$ cat src/rtl/uart_tx_if.sv
// rtl/uart_tx_if.sv - processor-side handshake and serial line bundle for uart_tx
// Optional macro UART_TX_PARITY_EN adds the parity_odd request bit.
interface uart_tx_if #(
  parameter int DBIT = 8
);
  logic            tx_start;
  logic [DBIT-1:0] din;
`ifdef UART_TX_PARITY_EN
  logic            parity_odd;
`endif
  logic            tx;
  logic            tx_busy;
  logic            tx_done_tick;

`ifdef UART_TX_PARITY_EN
  modport master (output tx_start, din, parity_odd, input tx, tx_busy, tx_done_tick);
  modport slave  (input tx_start, din, parity_odd, output tx, tx_busy, tx_done_tick);
`else
  modport master (output tx_start, din, input tx, tx_busy, tx_done_tick);
  modport slave  (input tx_start, din, output tx, tx_busy, tx_done_tick);
`endif
endinterface

$ cat src/rtl/uart_tx.sv
// rtl/uart_tx.sv - 8N1 UART transmitter paced by a 16x oversampling tick
// Optional macro UART_TX_PARITY_EN inserts a parity bit (8E1, or odd via parity_odd).
module uart_tx #(
  parameter int DBIT       = 8,
  parameter int OVERSAMPLE = 16,
  parameter int SB_TICK    = 16
) (
  input  logic     clk,
  input  logic     reset_n,
  input  logic     s_tick,
  uart_tx_if.slave bus
);
  localparam int BW = (DBIT > 1) ? $clog2(DBIT) : 1;
  localparam logic [4:0]    OS_LAST  = 5'(OVERSAMPLE - 1);
  localparam logic [4:0]    SB_LAST  = 5'(SB_TICK - 1);
  localparam logic [BW-1:0] BIT_LAST = BW'(DBIT - 1);

`ifdef UART_TX_PARITY_EN
  typedef enum logic [2:0] {IDLE, START, DATA, PARITY, STOP} state_t;
`else
  typedef enum logic [2:0] {IDLE, START, DATA, STOP} state_t;
`endif

  state_t          state_q, state_d;
  logic [4:0]      tick_q, tick_d;
  logic [BW-1:0]   bit_q, bit_d;
  logic [DBIT-1:0] shreg_q, shreg_d;
  logic            tx_q, tx_d;
  logic            busy_q, busy_d;
  logic            done_q, done_d;
`ifdef UART_TX_PARITY_EN
  logic            par_q, par_d;
`endif

  always_comb begin
    state_d = state_q;
    tick_d  = tick_q;
    bit_d   = bit_q;
    shreg_d = shreg_q;
    busy_d  = busy_q;
    done_d  = 1'b0;
`ifdef UART_TX_PARITY_EN
    par_d   = par_q;
`endif
    case (state_q)
      IDLE: begin
        // a tick coinciding with acceptance is deliberately not counted
        if (bus.tx_start) begin
          shreg_d = bus.din;
          tick_d  = '0;
          busy_d  = 1'b1;
          state_d = START;
`ifdef UART_TX_PARITY_EN
          par_d   = (^bus.din) ^ bus.parity_odd;
`endif
        end
      end
      START: begin
        if (s_tick) begin
          if (tick_q == OS_LAST) begin
            tick_d  = '0;
            bit_d   = '0;
            state_d = DATA;
          end else begin
            tick_d = tick_q + 5'd1;
          end
        end
      end
      DATA: begin
        if (s_tick) begin
          if (tick_q == OS_LAST) begin
            tick_d  = '0;
            shreg_d = shreg_q >> 1;
            bit_d   = bit_q + 1'b1;
            if (bit_q == BIT_LAST) begin
`ifdef UART_TX_PARITY_EN
              state_d = PARITY;
`else
              state_d = STOP;
`endif
            end
          end else begin
            tick_d = tick_q + 5'd1;
          end
        end
      end
`ifdef UART_TX_PARITY_EN
      PARITY: begin
        if (s_tick) begin
          if (tick_q == OS_LAST) begin
            tick_d  = '0;
            state_d = STOP;
          end else begin
            tick_d = tick_q + 5'd1;
          end
        end
      end
`endif
      STOP: begin
        if (s_tick) begin
          if (tick_q == SB_LAST) begin
            tick_d  = '0;
            busy_d  = 1'b0;
            done_d  = 1'b1;
            state_d = IDLE;
          end else begin
            tick_d = tick_q + 5'd1;
          end
        end
      end
      default: state_d = IDLE;
    endcase

    // line level follows the next state so tx stays a clean register
    case (state_d)
      START:   tx_d = 1'b0;
      DATA:    tx_d = shreg_d[0];
`ifdef UART_TX_PARITY_EN
      PARITY:  tx_d = par_d;
`endif
      default: tx_d = 1'b1;
    endcase
  end

  always_ff @(posedge clk or negedge reset_n) begin
    if (!reset_n) begin
      state_q <= IDLE;
      tick_q  <= '0;
      bit_q   <= '0;
      shreg_q <= '0;
      tx_q    <= 1'b1;
      busy_q  <= 1'b0;
      done_q  <= 1'b0;
`ifdef UART_TX_PARITY_EN
      par_q   <= 1'b0;
`endif
    end else begin
      state_q <= state_d;
      tick_q  <= tick_d;
      bit_q   <= bit_d;
      shreg_q <= shreg_d;
      tx_q    <= tx_d;
      busy_q  <= busy_d;
      done_q  <= done_d;
`ifdef UART_TX_PARITY_EN
      par_q   <= par_d;
`endif
    end
  end

  assign bus.tx           = tx_q;
  assign bus.tx_busy      = busy_q;
  assign bus.tx_done_tick = done_q;
endmodule

$ cat src/flat_wrapper.sv
// flat-port wrapper written by rule: the top's interface ports become plain ports
module uart_tx_flat 
#(
  parameter int DBIT       = 8,
  parameter int OVERSAMPLE = 16,
  parameter int SB_TICK    = 16
)
  (clk, reset_n, s_tick, bus_tx_start, bus_din, bus_tx, bus_tx_busy, bus_tx_done_tick);
  uart_tx_if #(.DBIT(DBIT)) bus_i ();
  input  logic clk;
  input  logic reset_n;
  input  logic s_tick;
  input wire logic [$bits(bus_i.tx_start)-1:0] bus_tx_start;
  input wire logic [$bits(bus_i.din)-1:0] bus_din;
  output wire logic [$bits(bus_i.tx)-1:0] bus_tx;
  output wire logic [$bits(bus_i.tx_busy)-1:0] bus_tx_busy;
  output wire logic [$bits(bus_i.tx_done_tick)-1:0] bus_tx_done_tick;
  assign bus_i.tx_start = bus_tx_start;
  assign bus_i.din = bus_din;
  assign bus_tx = bus_i.tx;
  assign bus_tx_busy = bus_i.tx_busy;
  assign bus_tx_done_tick = bus_i.tx_done_tick;
  uart_tx #(.DBIT(DBIT), .OVERSAMPLE(OVERSAMPLE), .SB_TICK(SB_TICK)) u_core (.clk(clk), .reset_n(reset_n), .s_tick(s_tick), .bus(bus_i));
endmodule
$ cat config.mk
export PLATFORM = ihp-sg13g2
export DESIGN_NAME = uart_tx_flat
export DESIGN_NICKNAME = d
export VERILOG_FILES = /design/src/rtl/uart_tx_if.sv /design/src/rtl/uart_tx.sv /design/src/flat_wrapper.sv
export SDC_FILE = /design/constraint.sdc
export NUM_CORES = 1
export LEC_CHECK = 0
export BUFFER_PORTS_ARGS = -buffer_cell sg13g2_buf_4
export CAP_MARGIN = 5
export CORE_AREA = 18 18 81 84
export DETAILED_ROUTE_END_ITERATION = 12
export DIE_AREA = 0 0 99 102
export GPL_TIMING_DRIVEN = 0
export HOLD_SLACK_MARGIN = 0.03
export PLACE_DENSITY_LB_ADDON = 0.08
export REMOVE_ABC_BUFFERS = 1
export SLEW_MARGIN = 20
export SYNTH_ARGS = -nofsm -noshare
export SYNTH_HDL_FRONTEND = slang
export SYNTH_SLANG_ARGS = --single-unit
$ cat constraint.sdc
create_clock -name clk -period 2.79 [get_ports clk]
set_input_delay 0.4185 -clock clk [delete_from_list [all_inputs] [get_ports clk]]
set_output_delay 0.4185 -clock clk [all_outputs]
set_load 0.02 [all_outputs]
Word-level counts from Yosys, hierarchy flattened
Index checks and enable logic that the tools add are counted.
Storage, ports and cells
  input bits: 12
  flip-flop bits (word level): 22
Operators by class
  reduce and logical (&&, ||, !) cells: 10
  add/sub/neg operators: 2
  equal/unequal tests: 15
  muxes and demuxes: 30
Operator list (number)
  3-bit 2-to-1 mux: 12
  8-bit 2-to-1 mux: 3
  8-bit case mux with 2 select lines: 1
  5-bit 2-to-1 mux: 3
  3-bit case mux with 4 select lines: 1
  5-bit case mux with 2 select lines: 1
  3-bit by 2-bit == test with 1-bit output, second input constant: 3
  2-bit by 1-bit inequality test with 1-bit output, second input constant: 4
  2-bit inequality test, second input constant: 4
  4-bit AND reduction: 2
  2-bit nonzero test: 4
  3-bit by 1-bit == test with 1-bit output, second input constant: 2
  1-bit 2-to-1 mux: 6
  3-bit case mux with 2 select lines: 1
  5-bit by 1-bit adder with 5-bit output, second input constant: 1
  5-bit by 4-bit == test with 1-bit output, second input constant: 1
  5-bit AND reduction: 1
  1-bit case mux with 2 select lines: 2
  3-bit by 1-bit adder with 3-bit output, second input constant: 1
  3-bit == test, second input constant: 1
  3-bit zero test: 1
  3-bit AND reduction: 1
  3-bit OR reduction: 1

Longest topological paths before layout
Gate-level depths: netlist of the first run.
  word-level depth: 7
  mapped depth: 6

Worst setup path after synthesis of the first run
No wires, ideal clock.
  path type: input to register
  start point: input port s_tick
  end point: register u_core.shreg_q[0]
  path buffers: 0
  slack: 1.617 ns
  setup time: 0.122 ns
  stages on the path: 4
  arrival time: 1.051 ns
  cell sequence: nand2_1 -> nor4_2 -> nand2b_2 -> o21ai_1
Between the ends
  word-level cells in the longest chain between the ends: 2
RTL lines
  start: declaration: RTL line flat_wrapper.sv:12  | input logic s_tick;
  8-bit 2-to-1 mux: RTL line uart_tx.sv:70  | if (s_tick) begin
  8-bit case mux with 2 select lines: RTL line uart_tx.sv:45  | case (state_q)
  via u_core.shreg_d[0]: RTL line uart_tx.sv:27  | logic [DBIT-1:0] shreg_q, shreg_d;
  end signal: assignment: RTL line uart_tx.sv:141  | shreg_q <= shreg_d;
  end: declaration: RTL line uart_tx.sv:27
The timed path passes the listed nets, and every way through them passes these cells. The select of a mux whose other input is x is not followed.
A chain may end at the register's enable or synchronous reset.

Worst setup path after layout of the first run
  start point: register u_core.state_q[0]
  end point: register u_core.shreg_q[0]
Between the ends
  word-level cells in the longest chain between the ends: 2
  elaborated cells between the ends (all ways): 3
  those cells by class: 1 x eq/ne; 1 x mux; 1 x reduce/logical
RTL lines
  start: declaration: RTL line uart_tx.sv:24  | state_t state_q, state_d;
  start signal: assignment: RTL line uart_tx.sv:138  | state_q <= state_d;
  3-bit by 2-bit == test with 1-bit output or 3-bit zero test (tied branches): RTL line uart_tx.sv:45
  8-bit case mux with 2 select lines (*): RTL line uart_tx.sv:45
  via u_core.shreg_d[0]: RTL line uart_tx.sv:27
The timed path passes the listed nets; every way through them passes the cells marked *.

==> summary by stage, run 1 <==
Die
The overall die area is 0.0101 mm^2. The floorplan has 17 rows. The flow inserted 0 tap cells. The overall die width is 99 um. The floorplan step defined a core boundary enclosing 0.00401 mm^2. 15 I/O pins were placed. The initial utilization of the core area, before any placement, comes to 0.477. The die height is 102 um.

Drt
The antenna violation net count after detailed routing is 0. The first-pass iteration count of the detailed router is 4. After detailed routing, the average wire length per cell comes to 23.3 um. The vias after detailed routing is 865. The via density per instance is 6.13. The total detailed-routing wirelength is 3.28 mm. The DRC violation count after routing is 0. The count of routing violations after the opening detailed-route iteration is 67.

Layout
Counting the fill cells in the layout gives 229. The number of antenna diodes is 0. The post-synthesis to final-layout area growth is 14.0%. Of the cells placed in the final design, the portion with a size suffix greater than 1 is 0.163. With fillers left out, the area of the finished cells amounts to 0.00218 mm^2. The final net count is 152.

The post-route non-filler standard cell count is 141.

Timing
The transition time of the tightest slew-check pin is 0.268 ns. The final hold slack is 0.312 ns. The smallest clock period supported by the final layout is computed as 1.33 ns. The hold violation total from the final report is 0.

The max-slew violation count is 0. The fmax is 753 MHz. After routing, the total negative slack on setup checks comes to 0 ns.

The relative slew slack is 0.893. The period utilization is 0.476. For the final database, setup skew stands at 0.00253 ns. Setup repair after global routing left no endpoint under its margin. The number of max-fanout violations in the final report is 0. The number of setup violations in the final report is 0.

Logic synthesis
The post-synthesis cell count is 116. The mean area per synthesized cell is 16.5 um^2. The count of unique library cells instantiated by Yosys is 25. Of the total synthesized cell area, the portion taken by XOR and XNOR cells is 0.00758.

By area the synthesized netlist is led by dfrbpq_1 54%, o21ai_1 8.5%, a22oi_1 6.2%, nand2_1 3.8%, inv_1 3.1%. dfrbpq_1 is the most common cell in the netlist. The commonest cells after synthesis are 21 x dfrbpq_1, 18 x o21ai_1, 11 x a22oi_1, 11 x inv_1, 10 x nand2_1.

Of the post-synthesis cell area, the dominant cell type holds 0.538. In this run, synthesis produced a sequential element count of 21. The fraction of the mapped netlist area in simple logic gates is 0.219. For this run, the number of Yosys warnings is 1. After synthesis the cells add up to 0.00191 mm^2. The most area-hungry cell type in the Yosys netlist is dfrbpq_1.

The fraction of the mapped netlist area in compound gates is 0.180. After synthesis, the largest family of logic cells by area is simple AND/OR/NAND/NOR gates. The leading register cell type out of synthesis is dfrbpq_1. The share of synthesized area spent on multiplexers is 0. The sequential cell area fraction in the yosys report is 0.538.

GRT
The initial antenna violation count is 0. The first global-routing pass estimated 5.47 mm of wire. The total track usage is 0.0503.

The via count of the first global-routing pass came to 903. After global routing the overflow that remains totals 0. Entering global routing, the biggest net connects 9 pins.

Outcome
The flow ran to the end, and the final reports show no timing, DRC or antenna violations.

Critical path
For this run, the slowest stage of the critical path takes 0.22 ns. The setup path with the least slack is of type reg2reg. The start point of the critical path is u_core.state_q[0]$_DFF_PN0_.

The critical path goes through buf_1 > nand2b_2 > nor4_2 > buf_1 > nand2b_2 > o21ai_1. In this run the worst path has a maximum fanout of 8. For the worst setup path, the data required time is 2.87 ns. The critical path arrival is 1.41 ns.

The launch instance of the worst register-to-register path is u_core.state_q[0]$_DFF_PN0_. The kind of start point of the critical path is a flop. The slowest stage of the critical path belongs to the cell buf_1. The endpoint class of the critical path is a flop.

Clock network
After clock tree synthesis, the clock-pin slew on the worst setup and hold paths is 0.06 ns. The latest clock arrival within the worst-skew pair is 0.19 ns. The count of clock tree sinks is 21. The number of clock buffers added by TritonCTS is 5. CTS built an H-tree with a depth of 2.

TritonCTS built the clock tree. In this run, post-CTS hold repair placed 0 buffers. The buffers inserted during post-CTS setup optimization is 0.

Counting along the longest clock path gives a buffer depth of 2. In this run the clock root is driven by a buf_2. After clock tree synthesis, the repair step resized 0 gates.

Power and ir drop
The analysis attributes to cell leakage a power of 124 nW. IR analysis of the VDD net gives a maximum drop of 2.28 mV. The power per standard cell area is 400 mW/mm^2. The design draws 0.873 mW.

Place
Detailed placement ended at an HPWL of 2.38 mm. At the end of routability-driven placement, the weighted congestion stood at 0.456. Summing all placed instances gives a cell area of 0.00212 mm^2. The number of instances in the placed design is 133.

The count of buffers inserted at the top-level ports is 14.

Flow run
The number of violations of the max-capacitance limit is 0.

Hold path
The worst hold path belongs to the class reg2reg. The startpoint identified for the worst hold timing path is u_core.shreg_q[3]$_DFFE_PN0P_.
-- worst max-delay path, delay by kind of cell, from the launching register on --
kind / cells / cell delay (ns)
compound gates: 1 / 0.08
flops: 1 / 0.21
simple gates: 3 / 0.57
buf+inv: 2 / 0.36
-- cell type report --
type,instances,area [um^2],share of cell area
clock buffers,5,45.4,0.0208
clock inverters,3,16.3,0.00748
inverters,11,59.9,0.0274
multi-input cells,80,778,0.357
flip-flops and latches,21,1030,0.471
repair buffers,21,254,0.116
-- cell families after synthesis --
logic type	count (synthesis)
compound gates	35
xor+xnor	1
buf+inv	15
flops	21
simple gates	44
-- per-stage QoR --
stage                      util  setup slack (ns)
after global placement    0.516              1.34
after detailed placement  0.529              1.37
after floorplan               -              1.62
after CTS                 0.544              1.45
final                     0.544              1.46
after global routing      0.544              1.31
-- per-layer routing --
| layer | global-route usage | routed length (um) | up-vias | share of wire |
|---|---|---|---|---|
| Metal5 | 0 | 0 | - | 0 |
| Metal4 | 0.00611 | 103 | 0 | 0.031 |
| Metal3 | 0.0747 | 1390 | 21 | 0.42 |
| Metal2 | 0.126 | 1790 | 377 | 0.54 |
| Metal1 | - | - | 467 | - |
-- cell usage in the layout, fill, tap and decap left out, types with 3 or more instances in the layout --
cell type,instances
and2_1,4
nor3_1,3
inv_1,14
a21oi_1,4
nand3_1,4
nor2_1,7
buf_1,7
nand2_1,10
o21ai_1,18
a22oi_1,11
dfrbpq_1,21
buf_2,5
and3_1,3
nand2b_1,4
buf_4,14
-- sequential cells by signal, summed over array words and instances, names as in the netlist --
register / cells
u_core.shreg_q: 8
u_core.tick_q: 5
u_core.bit_q: 3
u_core.state_q: 2
u_core.bus.tx: 1
u_core.bus.tx_busy: 1
u_core.bus.tx_done_tick: 1
-- power breakdown --
group	switching, mW	internal [mW]	total, mW
sequential	0.0477	0.549	0.596
clock	0.0652	0.0391	0.104
combinational	0.0916	0.0809	0.173
-- path summary, 6_finish.rpt --
kind	cells past startpoint	end	slack [ns]
setup / recovery	6	u_core.shreg_q[0]$_DFF_PN0_	1.46
hold / removal	2	u_core.shreg_q[3]$_DFFE_PN0P_	0.31
setup reg to reg	6	u_core.shreg_q[0]$_DFF_PN0_	1.46
hold reg to reg	2	u_core.shreg_q[3]$_DFFE_PN0P_	0.31
max in group asynchronous	3	u_core.bus.tx_busy$_DFFE_PN0P_	1.84
min in group asynchronous	2	u_core.tick_q[1]$_DFFE_PN0P_	0.64
No activity file was read; power rests on OpenSTA's default activity.
==> run 2, diff against run 1 <==
ABC_AREA = 1   (was not set)
clock period = 1.05 ns   (was 2.79 ns; I/O delays follow)
==> run 2 against run 1 <==
- clock skew up 0.0019 ns
- via count down 6.5%
- clock power rose to 2.6 times the previous value
- sequential power rose to 2.8 times the previous value
- non-clock buffer count up 4
==> summary by stage, run 2 <==
Timing
The hold violation total from the final report is 0 (unchanged). The final setup skew is 0.00442 ns (+0.00190 ns). The max-slew violation count is 0 (unchanged). The final critical path time including I/O delays and setup was 1.01 ns (-0.318 ns).

The final hold slack is 0.118 ns (-0.194 ns). The number of setup violations in the final report is 0 (unchanged). Setup repair after global routing could not meet its margin everywhere.

The number of max-fanout violations in the final report came to 0 (unchanged). The fmax was 991 MHz (+32%). The period utilization is 0.961 (+0.485). The relative slew slack is 0.908 (+0.0155).

The transition time of the tightest slew-check pin came to 0.230 ns (-0.0388 ns).

Drt
The via density per instance is 5.66 (-7.8%). The antenna violation net count after detailed routing was 0 (unchanged). The first-pass iteration count of the detailed router came to 4 (unchanged).

The count of routing violations after the opening detailed-route iteration is 40 (-40%). The routed length on Metal2 is 1.63 mm (-8.6%). The routed length per placed instance is 20.9 um (-10%). The DRC violation count after routing was 0 (unchanged).

The sum of Metal3 wire segment lengths after detailed routing is 1.34 mm (-3.4%). The total Metal4 wirelength after detailed routing came to 19 um (-82%). The total detailed-routing wirelength is 3.00 mm (-8.7%). The vias after detailed routing is 809 (-6.5%).

Place
The detailed placement HPWL is 2.21 mm (-7.1%). The final weighted congestion in routability-driven placement came to 0.455 (-0.35%). The count of buffers inserted at the top-level ports was 14 (unchanged). The number of instances in the placed design is 128 (-3.8%).

Die
The starting density of the core is 0.443 (-0.0344). The area of the core is 0.00401 mm^2 (unchanged). The overall die width was 99 um (unchanged).

The die height was 102 um (unchanged). The I/O pin count is 15 (unchanged). The site row count is 17 (unchanged). The overall die area was 0.0101 mm^2 (unchanged). The tap cell instance count was 0 (unchanged).

Logic synthesis
The biggest area contributor in the post-synthesis netlist is dfrbpq_1. Sorting the synthesized cells by area gives the leading types as dfrbpq_1 58%, inv_1 5.8%, o21ai_1 5.6%, nand2_1 5.3%, nor2_1 4.9%. The most frequent cell after synthesis is dfrbpq_1. Ranked by instance count, the synthesized netlist is headed by 21 x dfrbpq_1, 19 x inv_1, 13 x nand2_1.

The count of warnings emitted by yosys is 1 (unchanged). The sequential cell area fraction in the yosys report is 0.579 (+0.0417). The mean area per synthesized cell is 16.1 um^2 (-2.1%).

The post-synthesis cell area is 0.00178 mm^2 (-7.2%). The synthesized flop and latch total is 21 (unchanged). The post-synthesis cell count is 110 (-5.2%). The count of unique library cells instantiated by Yosys came to 18 (-28%). The top cell type's share of synthesized area is 0.579 (+0.0417). The most used flip-flop cell after synthesis is dfrbpq_1.

Layout
The most flop-heavy register is u_core.shreg_q. The count of filler cells inserted in the layout came to 237 (+3.5%). The final net count is 154 (+1.3%).

The flip-flop count of the largest register, all copies and words added is 8 (unchanged). The most common library cell in the layout ignoring fill and taps is inv_1. The library cells used most frequently in the layout, excluding fill and tap cells, are 22 x inv_1, 19 x dfrbpq_1, 15 x buf_4.

The fraction of layout instances using a drive strength above 1 was 0.252 (+0.0886). The number of antenna diodes is 0 (unchanged). The post-route non-filler standard cell count is 143 (+1.4%). The final standard cell utilization of the core is 0.537 (-0.00769).

From synthesis to final layout, the design area changed by 21.1%. The largest registers in the layout are u_core.shreg_q x8, u_core.tick_q x5, u_core.bit_q x3.

Clock network
The clock buffer count from CTS was 5 (unchanged). The clock tree from TritonCTS is built. The count of clock tree sinks is 21 (unchanged). The tree is rooted in a buf_2. The post-cts hold buffer count is 0 (unchanged). The maximum count of clock buffers along a single path is 2 (unchanged). The H-tree depth was 2 (unchanged). The latest clock arrival within the worst-skew pair is 0.20 ns (about the same). The clock-pin slew of the registers on the worst-case setup and hold paths is 0.06 ns (about the same).

Critical path
The critical path arrival was 1.09 ns (-0.32 ns). The reg2reg setup slack is 0.04 ns (-1.42 ns). The critical path is of the reg2reg type. The worst reg-to-reg path cell count is 9 (+3).

The library cell appearing most often on the critical path is nand2_2. Traced cell by cell, the critical path runs through nand2_2 > nor3_2 > nand3_1 > buf_1 > nand2_2 > nor2b_2 > nor2_2 > nand2_2 > nand2_2. The master of the slowest instance on the critical path is dfrbpq_2. The worst-path maximum fanout was 4 (-4). The kind of start point of the critical path is a flop. The launch instance of the worst register-to-register path is u_core.tick_q[0]$_DFFE_PN0P_.

The capturing point of the worst reg2reg path is u_core.bus.tx$_DFF_PN1_. The critical path data required time is 1.13 ns (-1.74 ns). The largest stage delay on the critical path is 0.21 ns (about the same). The endpoint class of the critical path is a flop.

Hold path
The cell depth of the worst min-delay path is 3 (+1). The startpoint identified for the worst hold timing path is bus_din[7]. The sink of the worst hold path is u_core.shreg_q[7]$_DFFE_PN0P_.

The min-delay analysis places its worst path in the category in2reg.

Power and ir drop
The power per standard cell area is 1210 mW/mm^2 (+200%). The leakage power summed over all cells is 126 nW (+1.7%). The combinational group share of total power came to 0.264 (+0.066). The share of total power in the clock network is 0.104 (-0.015). The internal power of the cells was 1.93 mW (+190%). The peak supply drop came to 10.5 mV (+360%). The proportion of power drawn by flip-flops and latches came to 0.632 (-0.051). The switching component of the power is 0.677 mW (+230%). The switching part of the total power is 0.259 (+0.0252).

GRT
The total track usage was 0.0456 (-0.00469). The initial antenna violation count is 0 (unchanged). The overflow left after global routing came to 0 (unchanged). The via count of the first global-routing pass is 834 (-7.6%). The largest net degree at the start of global routing came to 9 (unchanged).

The first-pass GRT wire length was 4.94 mm (-9.7%).

Outcome
The flow ran to the end, and the final reports show no timing, DRC or antenna violations.

Flow run
The number of violations of the max-capacitance limit is 0 (unchanged).
==> run 2: worst max-delay path by stage <==
stage,from,to,slack [ns],depth (start not counted)
finish,u_core.tick_q[0]$_DFFE_PN0P_,u_core.bus.tx$_DFF_PN1_,0.04,9
detailed placement,u_core.state_q[0]$_DFF_PN0_,u_core.bus.tx$_DFF_PN1_,-0.15,9
global route,u_core.tick_q[0]$_DFFE_PN0P_,u_core.bus.tx$_DFF_PN1_,-0.05,9
global placement,u_core.tick_q[0]$_DFFE_PN0P_,u_core.bus.tx$_DFF_PN1_,-0.07,8
floorplan,u_core.tick_q[0]$_DFFE_PN0P_,u_core.bus.tx$_DFF_PN1_,0.1,8
CTS,u_core.tick_q[0]$_DFFE_PN0P_,u_core.bus.tx$_DFF_PN1_,0.02,9
==> run 2: layout make-up <==
class | count | area [um^2] | area share
flip-flops and latches | 21 | 1030 | 0.480
multi-input cells | 68 | 644 | 0.299
repair buffers | 25 | 292 | 0.136
inverters | 21 | 122 | 0.0565
clock buffers | 5 | 45.4 | 0.0211
clock inverters | 3 | 16.3 | 0.00759
==> run 2: kinds of logic after synthesis <==
| family | synth area share |
|---|---|
| compound gates | 0.141 |
| buf+inv | 0.0664 |
| flops | 0.579 |
| xor+xnor | 0.0163 |
| simple gates | 0.197 |
==> run 2: critical path: cells and delay by family (launching register included) <==
family                 cells  cell delay, ns
buffers and inverters      1            0.11
flip-flops                 1            0.21
AND/OR/NAND/NOR            8            0.57
==> run 2: layer usage <==
layer | vias up | track usage | share of wire
Metal4 | 0 | 0 | 0.0063
Metal5 | - | 0 | 0
Metal1 | 436 | - | -
Metal2 | 369 | 0.113 | 0.55
Metal3 | 4 | 0.0728 | 0.45
==> run 2: timing repair <==
action | 4_1_cts | 5_1_grt
resized for setup | 5 | 3
pin swaps | 2 | 2
setup endpoints to repair | 14 | 13
setup buffers | 6 | 1
==> run 2: power groups by stage <==
stage / sequential [mW] / clock [mW] / combinational (mW)
CTS: 1.64 / 0.279 / 0.681
global placement: 1.65 / 0 / 0.624
global route: 1.67 / 0.310 / 0.789
detailed placement: 1.66 / 0 / 0.649
floorplan: 1.63 / 0 / 0.475
finish: 1.65 / 0.271 / 0.689
==> run 2: metrics by stage <==
step	instance area, um^2	setup TNS, ns	total power, mW	setup WS [ns]
floorplan	1780	0	2.10	0.0992
global placement	1980	-0.0983	2.27	-0.0724
detailed placement	2010	-0.612	2.31	-0.150
CTS	2140	0	2.60	0.0246
global route	2150	-0.224	2.77	-0.0507
finish	2150	0	2.61	0.0413
==> run 3, diff against run 2 <==
ABC_AREA = 0   (was 1)
==> run 3 against run 2 <==
- maximum frequency decreased by 0.70%
- total power decreased by 8.1%
- global-route usage increased by 0.50 points
- critical endpoint is now u_core.shreg_q[1]$_DFFE_PN0P_
- core utilization increased by 5.2 points
==> summary by stage, run 3 (synthesis gave the netlist of run 1 again) <==
Layout
The top cell types in the final layout, fill and taps aside, are 18 x o21ai_1, 17 x dfrbpq_1, 15 x buf_4, 15 x buf_1, 14 x inv_1. The post-route non-filler standard cell count was 155 (+8.4%). The flip-flop count of the largest register, all copies and words added is 8 (unchanged). The largest registers in the layout are u_core.shreg_q x8, u_core.tick_q x5, u_core.bit_q x3. The final net count was 166 (+7.8%).

The most flop-heavy register is u_core.shreg_q. The number of antenna diodes came to 0 (unchanged). The area growth from synthesis to layout is 23.4%. The count of filler cells inserted in the layout is 218 (-8.0%). The post-layout instance area is 0.00236 mm^2 (+9.8%).

The fraction of layout instances using a drive strength above 1 came to 0.232 (-0.0195). The most common library cell in the layout ignoring fill and taps is o21ai_1.

Critical path
The kind of start point of the critical path is a flop. The launch instance of the worst register-to-register path is u_core.state_q[0]$_DFF_PN0_. The critical path arrival came to 1.10 ns (about the same). The master of the slowest instance on the critical path is dfrbpq_2. The endpoint identified for the worst register-to-register timing path is u_core.shreg_q[1]$_DFFE_PN0P_. In this design, the critical path's most frequently occurring cell is nand2b_2.

The reg2reg setup slack is 0.03 ns (about the same). The worst reg-to-reg path cell count came to 6 (-3). The worst setup path is of the reg2reg kind.

The largest stage delay on the critical path came to 0.21 ns (about the same). The worst-path maximum fanout is 7 (+3). On the critical path the largest part of the delay comes from simple AND/OR/NAND/NOR gates. STA classifies the critical path endpoint as a flop. The critical path goes through buf_8 > nand2b_2 > nor4_2 > buf_2 > nand2b_2 > o21ai_1. The critical path data required time was 1.13 ns (about the same).

The sum of buffers and inverters on the critical path came to 2 (+1).

Drt
The routed length per placed instance is 22.2 um (+5.8%). The total detailed-routing wirelength came to 3.44 mm (+15%). The vias after detailed routing is 937 (+16%). The antenna violation net count after detailed routing is 0 (unchanged). The DRC violation count after routing was 0 (unchanged). The first-pass iteration count of the detailed router is 4 (unchanged). The count of routing violations after the opening detailed-route iteration came to 72 (+80%). The via density per instance is 6.05 (+6.9%).

Timing
Setup repair after global routing could not meet its margin everywhere. The final hold slack is 0.120 ns (+0.00180 ns). The transition time of the tightest slew-check pin is 0.243 ns (+0.0137 ns).

The final setup skew came to 0.00522 ns (+0.000799 ns). The number of setup violations in the final report was 0 (unchanged). The relative slew slack is 0.903 (-0.00546). The number of max-fanout violations in the final report is 0 (unchanged). The final critical path time including I/O delays and setup came to 1.02 ns (+0.00706 ns).

The hold violation total from the final report is 0 (unchanged). The period utilization is 0.967 (+0.00673). The setup TNS is 0 ns (unchanged). The fmax is 984 MHz (-0.70%).

The max-slew violation count is 0 (unchanged).

Power and ir drop
The switching part of the total power is 0.236 (-0.0235). The share of total power in the clock network is 0.116 (+0.012). The combinational group share of total power was 0.217 (-0.047). The leakage power summed over all cells is 117 nW (-7.7%). The switching component of the power is 0.566 mW (-16%). The total power of the final layout came to 2.40 mW (-8.1%). The power per standard cell area was 1020 mW/mm^2 (-16%). The peak supply drop is 5.54 mV (-47%).

The proportion of power drawn by flip-flops and latches is 0.667 (+0.035). The internal power of the cells is 1.83 mW (-5.2%).

Clock network
The clock-pin slew of the registers on the worst-case setup and hold paths was 0.07 ns (about the same). The cell sitting at the root of the clock tree is a buf_2. The count of clock tree sinks came to 21 (unchanged). The clock tree from TritonCTS is built. The latest clock arrival within the worst-skew pair was 0.20 ns (about the same). The maximum count of clock buffers along a single path came to 2 (unchanged). The H-tree depth is 2 (unchanged). The clock buffer count from CTS is 5 (unchanged).

Place
The detailed placement HPWL is 2.38 mm (+7.7%). The number of instances in the placed design is 133 (+3.9%). The final weighted congestion in routability-driven placement came to 0.456 (+0.35%). The instance area at placement is 0.00212 mm^2 (+5.6%). The count of buffers inserted at the top-level ports is 14 (unchanged).

Hold path
The startpoint identified for the worst hold timing path is bus_din[7]. The cell depth of the worst min-delay path came to 3 (unchanged). In this run the worst hold path is classified as in2reg. The sink of the worst hold path is u_core.shreg_q[7]$_DFFE_PN0P_.

GRT
The via count of the first global-routing pass is 920 (+10%). The initial antenna violation count is 0 (unchanged). The largest net degree at the start of global routing is 9 (unchanged).

The first-pass GRT wire length is 5.53 mm (+12%). The total track usage came to 0.0506 (+0.00501). The overflow left after global routing is 0 (unchanged).

Outcome
The flow ran to the end, and the final reports show no timing, DRC or antenna violations.

Die
The starting density of the core is 0.477 (+0.0344). The tap cell instance count is 0 (unchanged). The I/O pin count was 15 (unchanged).

The die height is 102 um (unchanged). The site row count is 17 (unchanged). The overall die area is 0.0101 mm^2 (unchanged).

The overall die width was 99 um (unchanged). The area of the core was 0.00401 mm^2 (unchanged).

Flow run
The number of violations of the max-capacitance limit is 0 (unchanged).
run 3: power by group through the flow:
stage / Sequential, mW / Combinational, mW / Clock (mW)
global placement: 1.62 / 0.410 / 0
detailed placement: 1.60 / 0.459 / 0
floorplan: 1.60 / 0.284 / 0
global route: 1.63 / 0.582 / 0.327
CTS: 1.59 / 0.478 / 0.285
finish: 1.60 / 0.519 / 0.278
run 3: per-stage QoR:
| stage | util | worst slack [ns] |
|---|---|---|
| 2_1_floorplan | - | 0.00782 |
| 3_3_place_gp | 0.516 | -0.231 |
| 3_5_place_dp | 0.529 | -0.267 |
| 4_1_cts | 0.564 | 0.00137 |
| 5_1_grt | 0.589 | -0.0372 |
| 6_report | 0.589 | 0.0342 |
run 3: tightest hold or removal path, cell delays in order:
cell and delay, ns:
buf_4 0.06, nand2_1 0.03, o21ai_1 0.04
run 3: cell type report:
| type | instances | area (um^2) | share of cell area |
|---|---|---|---|
| Sequential cell | 21 | 1040 | 0.439 |
| Multi-Input combinational cell | 80 | 789 | 0.334 |
| Clock inverter | 3 | 16.3 | 0.00691 |
| Clock buffer | 5 | 45.4 | 0.0192 |
| Timing Repair Buffer | 35 | 415 | 0.176 |
| Inverter | 11 | 59.9 | 0.0253 |
run 3: worst max-delay path by stage:
| stage | from | to | slack [ns] | cells past startpoint |
|---|---|---|---|---|
| 3_5_place_dp | u_core.state_q[0]$_DFF_PN0_ | u_core.shreg_q[6]$_DFFE_PN0P_ | -0.27 | 6 |
| 4_1_cts | u_core.state_q[0]$_DFF_PN0_ | u_core.shreg_q[0]$_DFF_PN0_ | 0.001 | 6 |
| 5_1_grt | u_core.state_q[0]$_DFF_PN0_ | u_core.shreg_q[1]$_DFFE_PN0P_ | -0.04 | 6 |
| 6_report | u_core.state_q[0]$_DFF_PN0_ | u_core.shreg_q[1]$_DFFE_PN0P_ | 0.03 | 6 |
| 2_1_floorplan | u_core.state_q[0]$_DFF_PN0_ | u_core.shreg_q[0]$_DFF_PN0_ | 0.008 | 4 |
| 3_3_place_gp | u_core.state_q[0]$_DFF_PN0_ | u_core.shreg_q[4]$_DFFE_PN0P_ | -0.23 | 4 |
run 3: per-layer routing:
layer   wire, um  global-route usage  vias up
Metal1         -                   -      496
Metal2      1870               0.127      417
Metal3      1450              0.0762       24
Metal4       116             0.00470        0
Metal5         0                   0        -
run 3: repair_timing:
action,CTS,global route
pin swaps,2,6
setup buffers,5,9
hold buffers,0,0
endpoints found under the setup margin,12,13
resized for setup,5,9
